===== config.mk =====
export PLATFORM = asap7
export DESIGN_NAME = trap_ctrl
export DESIGN_NICKNAME = d
export VERILOG_FILES = /design/src/rtl/trap_ctrl.sv
export SDC_FILE = /design/constraint.sdc
export NUM_CORES = 1
export LEC_CHECK = 0
export BUFFER_PORTS_ARGS = -buffer_cell BUFx2_ASAP7_75t_R
export CAP_MARGIN = 20
export CORE_MARGIN = 1
export CORE_UTILIZATION = 50
export CORNER = BC
export CTS_BUF_LIST = BUFx4_ASAP7_75t_R
export CTS_CLUSTER_SIZE = 10
export DETAILED_ROUTE_END_ITERATION = 10
export HOLD_SLACK_MARGIN = 15.0
export PLACE_DENSITY = 0.84
export RECOVER_POWER = 50
export SLEW_MARGIN = 30
export SYNTH_ARGS = -nofsm -noshare
export SYNTH_HDL_FRONTEND = slang
export SYNTH_SLANG_ARGS = --single-unit

===== constraint.sdc =====
# times in ps, capacitances in fF
create_clock -name clk -period 461 [get_ports clk]
set_input_delay 92.2 -clock clk [delete_from_list [all_inputs] [get_ports clk]]
set_output_delay 92.2 -clock clk [all_outputs]
set_load 2 [all_outputs]

===== src/rtl/trap_ctrl.sv =====
// Commit-stage trap controller: arbitrates interrupts, exceptions and mret at WB,
// then sequences the CSR update pulse and the front-end redirect.
module trap_ctrl (
    input  logic        clk,
    input  logic        rst,
    input  logic        inst_valid,
    input  logic [31:0] pc_wb,
    input  logic [31:0] inst_wb,
    input  logic [31:0] addr_wb,
    input  logic        exc_illegal,
    input  logic        exc_ecall,
    input  logic        exc_lfault,
    input  logic        exc_sfault,
    input  logic        mret_wb,
    input  logic        irq_ext,
    input  logic        irq_timer,
    input  logic [31:0] mstatus,
    input  logic [31:0] mie,
    input  logic [31:0] mtvec,
    input  logic [31:0] mepc_i,
    output logic        is_trap,
    output logic        is_mret,
    output logic [31:0] mepc,
    output logic [31:0] mcause,
    output logic [31:0] mtval,
    output logic        kill_wb,
    output logic        flush,
    output logic        stall,
    output logic        redirect,
    output logic [31:0] redirect_pc
);

    localparam logic [1:0] S_IDLE  = 2'd0;
    localparam logic [1:0] S_TRAP  = 2'd1;
    localparam logic [1:0] S_MRET  = 2'd2;
    localparam logic [1:0] S_REDIR = 2'd3;

    logic [1:0]  state_q, state_d;
    logic        ext_s1_q, ext_s1_d, ext_s2_q, ext_s2_d;
    logic        tmr_s1_q, tmr_s1_d, tmr_s2_q, tmr_s2_d;
    logic [31:0] epc_q, epc_d, cause_q, cause_d, tval_q, tval_d, tgt_q, tgt_d;

    logic        ext_pend, tmr_pend, take_trap, take_mret, is_irq;
    logic [31:0] cause_n, tval_n;

    logic unused_ok;
    assign unused_ok = ^{mstatus[31:4], mstatus[2:0], mie[31:12], mie[10:8], mie[6:0]};

    // Vectored mode only applies to interrupts; exceptions always go to the base.
    function automatic logic [31:0] trap_target(input logic [31:0] tvec,
                                                input logic        irq,
                                                input logic [31:0] cause);
        logic [31:0] base;
        base = {tvec[31:2], 2'b00};
        if (irq && tvec[1:0] == 2'b01)
            return base + {26'b0, cause[3:0], 2'b00};
        return base;
    endfunction

    always_comb begin
        ext_pend  = mstatus[3] & mie[11] & ext_s2_q;
        tmr_pend  = mstatus[3] & mie[7]  & tmr_s2_q;
        take_trap = 1'b0;
        take_mret = 1'b0;
        is_irq    = 1'b0;
        cause_n   = 32'd0;
        tval_n    = 32'd0;
        if (state_q == S_IDLE && inst_valid) begin
            if (ext_pend) begin
                take_trap = 1'b1; is_irq = 1'b1; cause_n = 32'h8000_000B;
            end else if (tmr_pend) begin
                take_trap = 1'b1; is_irq = 1'b1; cause_n = 32'h8000_0007;
            end else if (exc_illegal) begin
                take_trap = 1'b1; cause_n = 32'd2; tval_n = inst_wb;
            end else if (exc_ecall) begin
                take_trap = 1'b1; cause_n = 32'd11;
            end else if (exc_lfault) begin
                take_trap = 1'b1; cause_n = 32'd5; tval_n = addr_wb;
            end else if (exc_sfault) begin
                take_trap = 1'b1; cause_n = 32'd7; tval_n = addr_wb;
            end else if (mret_wb) begin
                take_mret = 1'b1;
            end
        end
    end

    always_comb begin
        ext_s1_d = irq_ext;
        ext_s2_d = ext_s1_q;
        tmr_s1_d = irq_timer;
        tmr_s2_d = tmr_s1_q;
        state_d  = state_q;
        epc_d    = epc_q;
        cause_d  = cause_q;
        tval_d   = tval_q;
        tgt_d    = tgt_q;
        case (state_q)
            S_IDLE: begin
                if (take_trap) begin
                    state_d = S_TRAP;
                    epc_d   = pc_wb;
                    cause_d = cause_n;
                    tval_d  = tval_n;
                    tgt_d   = trap_target(mtvec, is_irq, cause_n);
                end else if (take_mret) begin
                    state_d = S_MRET;
                    tgt_d   = mepc_i;
                end
            end
            S_TRAP, S_MRET: state_d = S_REDIR;
            default:        state_d = S_IDLE;
        endcase
    end

    always_ff @(posedge clk or negedge rst) begin
        if (!rst) begin
            state_q  <= S_IDLE;
            ext_s1_q <= 1'b0;
            ext_s2_q <= 1'b0;
            tmr_s1_q <= 1'b0;
            tmr_s2_q <= 1'b0;
            epc_q    <= 32'd0;
            cause_q  <= 32'd0;
            tval_q   <= 32'd0;
            tgt_q    <= 32'd0;
        end else begin
            state_q  <= state_d;
            ext_s1_q <= ext_s1_d;
            ext_s2_q <= ext_s2_d;
            tmr_s1_q <= tmr_s1_d;
            tmr_s2_q <= tmr_s2_d;
            epc_q    <= epc_d;
            cause_q  <= cause_d;
            tval_q   <= tval_d;
            tgt_q    <= tgt_d;
        end
    end

    // kill_wb is input-driven, so it is gated by reset explicitly.
    always_comb begin
        kill_wb     = take_trap & rst;
        is_trap     = (state_q == S_TRAP);
        is_mret     = (state_q == S_MRET);
        flush       = is_trap | is_mret;
        redirect    = (state_q == S_REDIR);
        stall       = flush | redirect;
        mepc        = is_mret ? mepc_i : epc_q;
        mcause      = cause_q;
        mtval       = tval_q;
        redirect_pc = redirect ? tgt_q : 32'd0;
    end

endmodule


==> results of run 1 <==
critical path: cells and delay by family, from the launching register on:
kind,cells,cell delay [ps]
buffers and inverters,3,82
DFF,1,57
and+or+nand+nor,2,56
AOI/OAI and AO/OA,1,17
power by group:
part	switching [uW]	total, uW	internal, uW
sequential	110	689	579
clock	133	194	60.7
combinational	533	1040	511
flip-flops by register name, summed over array words and instances, names as in the netlist:
| register | flops |
|---|---|
| epc_q | 32 |
| mtval | 32 |
| tgt_q | 32 |
| mcause | 5 |
| state_q | 2 |
| ext_s1_q | 1 |
| ext_s2_q | 1 |
| tmr_s1_q | 1 |
| tmr_s2_q | 1 |
layout make-up:
type	count	area, um^2
flip-flops and latches	107	40.56
multi-input cells	461	48.67
well taps	104	3.033
tie cells	134	5.861
clock inverters	7	1.356
inverters	107	4.695
fillers	1086	72.04
clock buffers	9	0.9185
repair buffers	292	21.51
how the worst min path moves through the flow:
stage / start / endpoint / slack (ps)
after floorplan: ext_s1_q / ext_s2_q / 31
after global placement: ext_s1_q / ext_s2_q / 31
after detailed placement: ext_s1_q / ext_s2_q / 31
after CTS: rst / epc_q[26] / 29
after global routing: rst / epc_q[26] / 27
final: rst / epc_q[26] / 30
cell families after synthesis:
kind of cell | Yosys count | share of synthesized area (%)
AOI/OAI and AO/OA | 227 | 26.07
and+or+nand+nor | 225 | 20.71
buffers and inverters | 193 | 11.39
DFF | 107 | 40.27
xor gates and xnor gates | 8 | 1.274
other | 2 | 0.08684
adders and majority gates | 1 | 0.2026
cell usage after synthesis (all sizes together):
master / n / area share (%)
TIELO: 1 / 0.043
OR5: 1 / 0.12
OR3: 24 / 2.1
NAND2: 15 / 1.3
AOI22: 3 / 0.43
INV: 107 / 4.7
OA21: 8 / 0.81
OA222: 1 / 0.17
NOR2: 103 / 9.0
FA: 1 / 0.20
OR2: 6 / 0.52
OA31: 3 / 0.65
NAND3: 2 / 0.32
AND2: 14 / 1.2
OR4: 5 / 0.51
AND5: 9 / 1.0
OA211: 17 / 2.0
AO222: 8 / 1.4
AO22: 16 / 2.1
TIEHI: 1 / 0.043
AO221: 7 / 1.0
AO33: 1 / 0.14
XOR2: 5 / 0.80
AND3: 22 / 2.2
AOI211: 8 / 1.4
DFFASRHQN: 107 / 40
OA33: 1 / 0.14
AO32: 70 / 8.1
AO21: 72 / 6.3
BUF: 86 / 6.7
OAI21: 4 / 0.46
XNOR2: 3 / 0.48
AOI21: 7 / 0.81
AO31: 1 / 0.23
AND4: 24 / 2.4
layout by cell type (no fill, tap or decap), types with 3 or more instances in the layout:
cell type and n:
AO32x1 70, INVx1 106, OAI21x1 4, AND5x1 9
NAND2x1 15, NOR2x1 101, BUFx4 9, AO221x1 7
AO22x1 16, AOI22x1 3, TIEHIx1 107, AOI21x1 7
AOI211x1 8, XNOR2x2 3, DFFASRHQNx1 107, OR2x2 6
AND4x1 24, OA21x2 8, BUFx2 281, AO21x1 72
OR4x1 5, AND3x1 19, OR3x1 23, AND2x2 14
BUFx3 10, OA31x2 3, XOR2x2 5, TIELOx1 27
OA211x2 17, AO222x2 8
through the flow:
step	setup WS, ps	power [uW]	std cells	cell area, um^2
floorplan	102.9	1447	895	106.5
global placement	73.42	1731	1205	124.4
detailed placement	71.23	1743	1205	124.4
CTS	96.75	1933	1221	126.7
global route	84.81	1995	1221	126.6
finish	98.27	1927	1221	126.6
routing by layer:
layer,vias to the layer above,wire (um)
M7,-,0
M6,0,0
M5,0,153
M4,152,438
M3,773,1187
M2,4589,837
M1,3257,-
==> results.json, run 1 <==
{
  "io_pins": 368,
  "avgSynthCellArea_um2": 0.1320,
  "rsz0062_at_grt": "false",
  "wirelength_um": 2616,
  "path_cells": "INVx1 -> NOR2x2 -> BUFx3 -> NOR2x1 -> AO21x1 -> BUFx2",
  "cp_slowest_cell": "DFFASRHQNx1",
  "synth.distinct_cells": 43,
  "min_period_ps": 362.7,
  "synth_area_um2": 100.7,
  "critical_path_arrival_ps": 271,
  "ctsResizeCount": 0,
  "postSynthCellCount": 763,
  "drt_iter0_drc": 258,
  "wl_per_cell_um": 2.143,
  "drive_above_1_share_pct": 34.29,
  "start_util_pct": 50.71,
  "cts_tree": "built",
  "utilization_pct": 63.73,
  "antenna_cells": 0,
  "port_buffers": 279,
  "grt_pass1_vias": 8184,
  "p_leak_uw": 0.05768,
  "dp_hpwl_um": 1989,
  "r2r-start": "state_q[1]",
  "m2_usage_pct": 25.13,
  "rr_worst_depth": 9,
  "clock_skew_ps": 4.841,
  "dieWidth_um": 16.19,
  "worstSetupEndpoint": "mepc[26]",
  "ctsHoldBuffers": 0,
  "htreeDepth": 3,
  "violations": "max-capacitance violations, max-slew violations",
  "critPathMaxFanout": 26,
  "hold_path_class": "in -> async",
  "vdd_drop_max_uv": 3808,
  "path_class": "reg -> out",
  "power_density_nw_per_um2": 15220,
  "cts_setup_buffers": 0,
  "start_kind": "register",
  "place_congestion": 0.5697,
  "clk_path_buf_depth": 2,
  "outcome": "complete, but fails checks",
  "critPathLaunch": "state_q[0]",
  "clk_pin_slew_worst_paths_ps": 25,
  "rr_endpoint": "tgt_q[16]",
  "rrSetupSlack_ps": 113,
  "ys_ff_latch": 107,
  "cpPeakStageDelay_ps": 57,
  "ys_seq_area_share_pct": 40.27,
  "drtAntennaViolNets": 0,
  "worstPathRequired_ps": 369,
  "core_um2": 198.6,
  "grt-busiest-layer": "M2",
  "finalHoldViolations": 0,
  "fp.dieArea_um2": 262.2,
  "drv_slew": 107,
  "yosysWarnings": 1,
  "clock_latency_ps": 51,
  "final_nets": 1347,
  "worst_pin_slew_ps": 350.7,
  "vias": 8771,
  "route.detailed.drc": 0,
  "grt_pass1_wl_um": 4017,
  "cp-end-kind": "output pin",
  "die_h_um": 16.19,
  "cts_made_buffers": 9,
  "tns_ps": 0,
  "vias_per_cell": 7.183,
  "cts-root-buf": "BUFx4",
  "grt_usage_pct": 11.75,
  "grt_start_max_net_pins": 107,
  "setup_viol": 0,
  "dr.pass1.iters": 4,
  "fin_crit_sh_pct": 78.68,
  "maxCapViolations": 1,
  "max_freq_ghz": 2.757,
  "cts_sinks": 107,
  "syn_to_final_growth_pct": 25.68,
  "gr-usage-m4_pct": 5.917,
  "slew_headroom_pct": -9.597,
  "overflow": 0,
  "rows": 52,
  "hold_ws_ps": 30.11,
  "use_m3_pct": 22.50
}
No activity file was read; power rests on OpenSTA's default activity.
==> inputs of run 2 (changes only) <==
Clock period 461 ps to 345 ps, I/O delays scaled along.
==> results.json, run 2 (same netlist as run 1, synthesis figures left out) <==
{
  "outcome": "complete, but fails checks",
  "violations": "max-capacitance violations, max-slew violations",
  "fin_crit_sh_pct": 93.54,
  "power_density_nw_per_um2": 20260,
  "p_leak_uw": 0.05875,
  "start_util_pct": 50.71,
  "critPathMaxFanout": 27,
  "rows": 52,
  "grt_start_max_net_pins": 108,
  "io_pins": 368,
  "worst_pin_slew_ps": 379.2,
  "path_class": "reg -> out",
  "overflow": 0,
  "setup_viol": 0,
  "wl_m2_um": 836,
  "grt_usage_pct": 11.85,
  "final_nets": 1359,
  "m4WireLength_um": 441,
  "syn_to_final_growth_pct": 26.52,
  "drt_iter0_drc": 228,
  "dieWidth_um": 16.19,
  "dr.pass1.iters": 4,
  "htreeDepth": 3,
  "wirelength_um": 2638,
  "clock_latency_ps": 50,
  "antenna_cells": 0,
  "place_congestion": 0.5706,
  "slew_headroom_pct": -18.49,
  "drive_above_1_share_pct": 34.99,
  "min_period_ps": 322.7,
  "cts_sinks": 107,
  "maxCapViolations": 1,
  "rsz0062_at_grt": "false",
  "worstPathRequired_ps": 276,
  "grt_pass1_vias": 8256,
  "hold_path_class": "in -> reg",
  "dr_wl_m3_um": 1201,
  "critical_path_arrival_ps": 254,
  "drtAntennaViolNets": 0,
  "finalHoldViolations": 0,
  "start_kind": "register",
  "vias_per_cell": 7.118,
  "wl_per_cell_um": 2.139,
  "cts_made_buffers": 9,
  "rrSetupSlack_ps": 24,
  "vias": 8776,
  "clk_pin_slew_worst_paths_ps": 25,
  "fp.dieArea_um2": 262.2,
  "port_buffers": 279,
  "max_freq_ghz": 3.099,
  "tns_ps": 0,
  "cts_tree": "built",
  "clk_path_buf_depth": 2,
  "cts-root-buf": "BUFx4",
  "vdd_drop_max_uv": 5704,
  "dp_hpwl_um": 2057,
  "clock_skew_ps": 3.457,
  "cp-end-kind": "output pin",
  "grt_pass1_wl_um": 4065,
  "route.detailed.drc": 0,
  "final_cell_mix": "284 x BUFx2, 107 x DFFASRHQNx1, 107 x TIEHIx1, 106 x INVx1, 101 x NOR2x1",
  "layout_commonest_cell": "BUFx2",
  "core_um2": 198.6,
  "power_uw": 2582,
  "drv_slew": 108,
  "die_h_um": 16.19
}
## run 2: cell count changes in the layout (fill, tap and decap cells not counted), sizes merged
cell | previous run | this run
BUF | 301 | 313
CKINVDC | 3 | 2
INV | 111 | 112
## run 2: final cells by class
| type | count | area [um^2] |
|---|---|---|
| clock buffer | 9 | 0.9185 |
| fill | 1086 | 71.19 |
| multi-input combinational | 461 | 48.67 |
| timing repair buffer | 304 | 22.69 |
| tap | 104 | 3.033 |
| tie | 134 | 5.861 |
| inverter | 107 | 4.695 |
| sequential | 107 | 40.56 |
| clock inverter | 7 | 1.021 |
## run 2: critical path, cell delays in order (launching register included)
cell         delay (ps)
DFFASRHQNx1          57
INVx1                21
NOR2x2               42
BUFx6f               33
NOR2x1               10
AO21x1               16
BUFx2                15
## run 2: final timing paths
check / from / end / cells past startpoint
worst max-delay path: state_q[0] / mepc[13] / 6
worst min-delay path: pc_wb[9] / epc_q[9] / 2
worst max register to register: ext_s2_q / tgt_q[16] / 10
worst min register to register: ext_s1_q / ext_s2_q / 1
max in group asynchronous: rst / mtval[2] / 2
min in group asynchronous: rst / epc_q[27] / 2
## run 2: repair_timing
action                    in CTS  in global routing
gates resized for setup        0                  0
hold endpoints to repair       2                  0
setup buffers                  0                  0
hold buffers                   2                  0
## run 2: routing by layer
layer  vias to the layer above  share of wire (%)  track usage, %
M7                           -                  0               0
M6                           0                  0               0
M5                           0                6.0           4.375
M4                         161                 17           5.767
M3                         812                 46           22.55
M2                        4522                 32           25.85
M1                        3281                  -               -
## run 2: per-stage QoR
| step | hold WS (ps) | setup WS (ps) | util, % | instances | instance area (um^2) |
|---|---|---|---|---|---|
| floorplan | 30.83 | 10.11 | - | 895 | 106.5 |
| global placement | 31.13 | 6.079 | 63.16 | 1215 | 125.5 |
| detailed placement | 31.59 | 2.780 | 63.16 | 1215 | 125.5 |
| CTS | 25.20 | 20.30 | 64.21 | 1233 | 127.5 |
| global route | 23.42 | 11.29 | 64.16 | 1233 | 127.4 |
| finish | 27.12 | 22.28 | 64.16 | 1233 | 127.4 |
## run 2: power by group
group / internal, uW / switching, uW / total (uW)
Combinational: 696 / 718 / 1410
Sequential: 773 / 147 / 920
Clock: 76.8 / 170 / 247
Total: 1550 / 1040 / 2580
==> inputs of run 3 (changes only) <==
Settings changed: CTS_BUF_LIST BUFx4_ASAP7_75t_R to BUFx8_ASAP7_75t_R, TNS_END_PERCENT set to 30.
==> results.json, run 3 (same netlist as run 1, synthesis figures left out) <==
{
  "finalHoldViolations": 0,
  "cp-end-kind": "register",
  "drive_above_1_share_pct": 34.87,
  "critical_path_arrival_ps": 348,
  "fin_crit_sh_pct": 92.86,
  "drtAntennaViolNets": 0,
  "vias": 8757,
  "cts_made_buffers": 9,
  "route.detailed.drc": 0,
  "violations": "max-capacitance violations, max-slew violations",
  "antenna_cells": 0,
  "path_class": "reg -> reg",
  "p_leak_uw": 0.05947,
  "rr_worst_depth": 10,
  "cts_sinks": 107,
  "clock_latency_ps": 43,
  "r2r-start": "ext_s2_q",
  "wirelength_um": 2627,
  "cp_slowest_cell": "DFFASRHQNx1",
  "io_pins": 368,
  "core_um2": 198.6,
  "path_cells": "INVx1 -> AO22x1 -> AO221x1 -> NAND2x1 -> FAx1 -> OA211x2 -> AO31x2 -> OA211x2 -> XOR2x2 -> AO222x2",
  "path_common_cell": "OA211x2",
  "overflow": 0,
  "clock_skew_ps": 3.186,
  "port_buffers": 279,
  "drv_slew": 108,
  "cpPeakStageDelay_ps": 50,
  "min_to": "tmr_s1_q",
  "worst_pin_slew_ps": 368.8,
  "hold_start": "irq_timer",
  "cts_tree": "built",
  "clk_pin_slew_worst_paths_ps": 16,
  "ctsResizeCount": 0,
  "start_util_pct": 50.71,
  "syn_to_final_growth_pct": 27.14,
  "ctsHoldBuffers": 0,
  "rsz0062_at_grt": "false",
  "grt_usage_pct": 11.86,
  "max_freq_ghz": 3.121,
  "hold_path_class": "in -> reg",
  "vias_per_cell": 7.114,
  "maxCapViolations": 1,
  "wl_per_cell_um": 2.134,
  "power_uw": 2654,
  "die_h_um": 16.19,
  "clk_path_buf_depth": 2,
  "start_kind": "register",
  "tns_ps": 0,
  "layout_commonest_cell": "BUFx2",
  "whs_path_depth": 1,
  "drt_iter0_drc": 251,
  "rrSetupSlack_ps": 25,
  "cts-root-buf": "BUFx8",
  "setup_viol": 0,
  "grt_start_max_net_pins": 108,
  "min_period_ps": 320.4,
  "outcome": "complete, but fails checks",
  "critPathMaxFanout": 15,
  "worstPathRequired_ps": 373,
  "power_density_nw_per_um2": 20730,
  "final_cell_mix": "282 x BUFx2, 107 x DFFASRHQNx1, 107 x TIEHIx1, 106 x INVx1, 101 x NOR2x1",
  "rr_endpoint": "tgt_q[16]",
  "dieWidth_um": 16.19,
  "cts_setup_buffers": 0,
  "htreeDepth": 3,
  "grt_pass1_wl_um": 4067,
  "fp.dieArea_um2": 262.2,
  "vdd_drop_max_uv": 6171,
  "slew_headroom_pct": -15.25,
  "dp_hpwl_um": 2057,
  "dr.pass1.iters": 4,
  "place_congestion": 0.5706,
  "grt_pass1_vias": 8257,
  "nFillCells": 1083,
  "rows": 52,
  "utilization_pct": 64.47,
  "final_nets": 1357
}
-- run 3: changes by cell type in the layout (fill, tap and decap cells not counted) --
cell	before	now
BUFx8	0	10
BUFx4	9	0
BUFx2	284	282
INVx2	3	2
-- run 3: worst max path at each step --
stage,startpoint,endpoint,depth (start not counted)
2_1_floorplan,exc_illegal,tgt_q[30],14
3_3_place_gp,exc_illegal,tgt_q[16],11
3_5_place_dp,exc_illegal,tgt_q[16],11
4_1_cts,ext_s2_q,tgt_q[16],10
5_1_grt,ext_s2_q,tgt_q[16],10
6_report,ext_s2_q,tgt_q[16],10
-- run 3: per-layer routing --
metal / wire length [um] / up-vias / part of all wire, % / global-route usage [%]
M2: 838 / 4559 / 32 / 25.71
M6: 0 / 0 / 0 / 0
M5: 160 / 0 / 6.1 / 4.747
M1: - / 3277 / - / -
M4: 440 / 154 / 17 / 5.573
M3: 1187 / 767 / 45 / 22.56
M7: 0 / - / 0 / 0
-- run 3: cell type report --
cell class | count | area (um^2) | share of cell area (%)
Sequential cell | 107 | 40.56 | 31.67
Tap cell | 104 | 3.033 | 2.368
Tie cell | 134 | 5.861 | 4.576
Clock inverter | 6 | 0.9623 | 0.7514
Multi-Input combinational cell | 461 | 48.67 | 38.00
Timing Repair Buffer | 302 | 22.54 | 17.60
Clock buffer | 10 | 1.750 | 1.366
Inverter | 107 | 4.695 | 3.666
-- run 3: critical path, delay by kind of cell, from the launching register on --
family / cells / cell delay, ps
compound gates: 6 / 163
xor+xnor: 1 / 33
fa+ha+maj: 1 / 26
buf+inv: 1 / 10
flops: 1 / 50
simple gates: 1 / 19
-- run 3: through the flow --
stage                     cells  setup slack (ps)  instance area [um^2]  hold WS [ps]
after floorplan             895             10.11                 106.5         30.83
after global placement     1215             6.079                 125.5         31.13
after detailed placement   1215             2.780                 125.5         31.59
after CTS                  1231             26.15                 128.2         22.33
after global routing       1231             17.65                 128.1         21.50
final                      1231             24.62                 128.1         23.55
-- run 3: report_power, final --
| group | switching (uW) | total (uW) | internal [uW] |
|---|---|---|---|
| sequential | 147 | 923 | 776 |
| clock | 174 | 317 | 144 |
| combinational | 718 | 1410 | 696 |
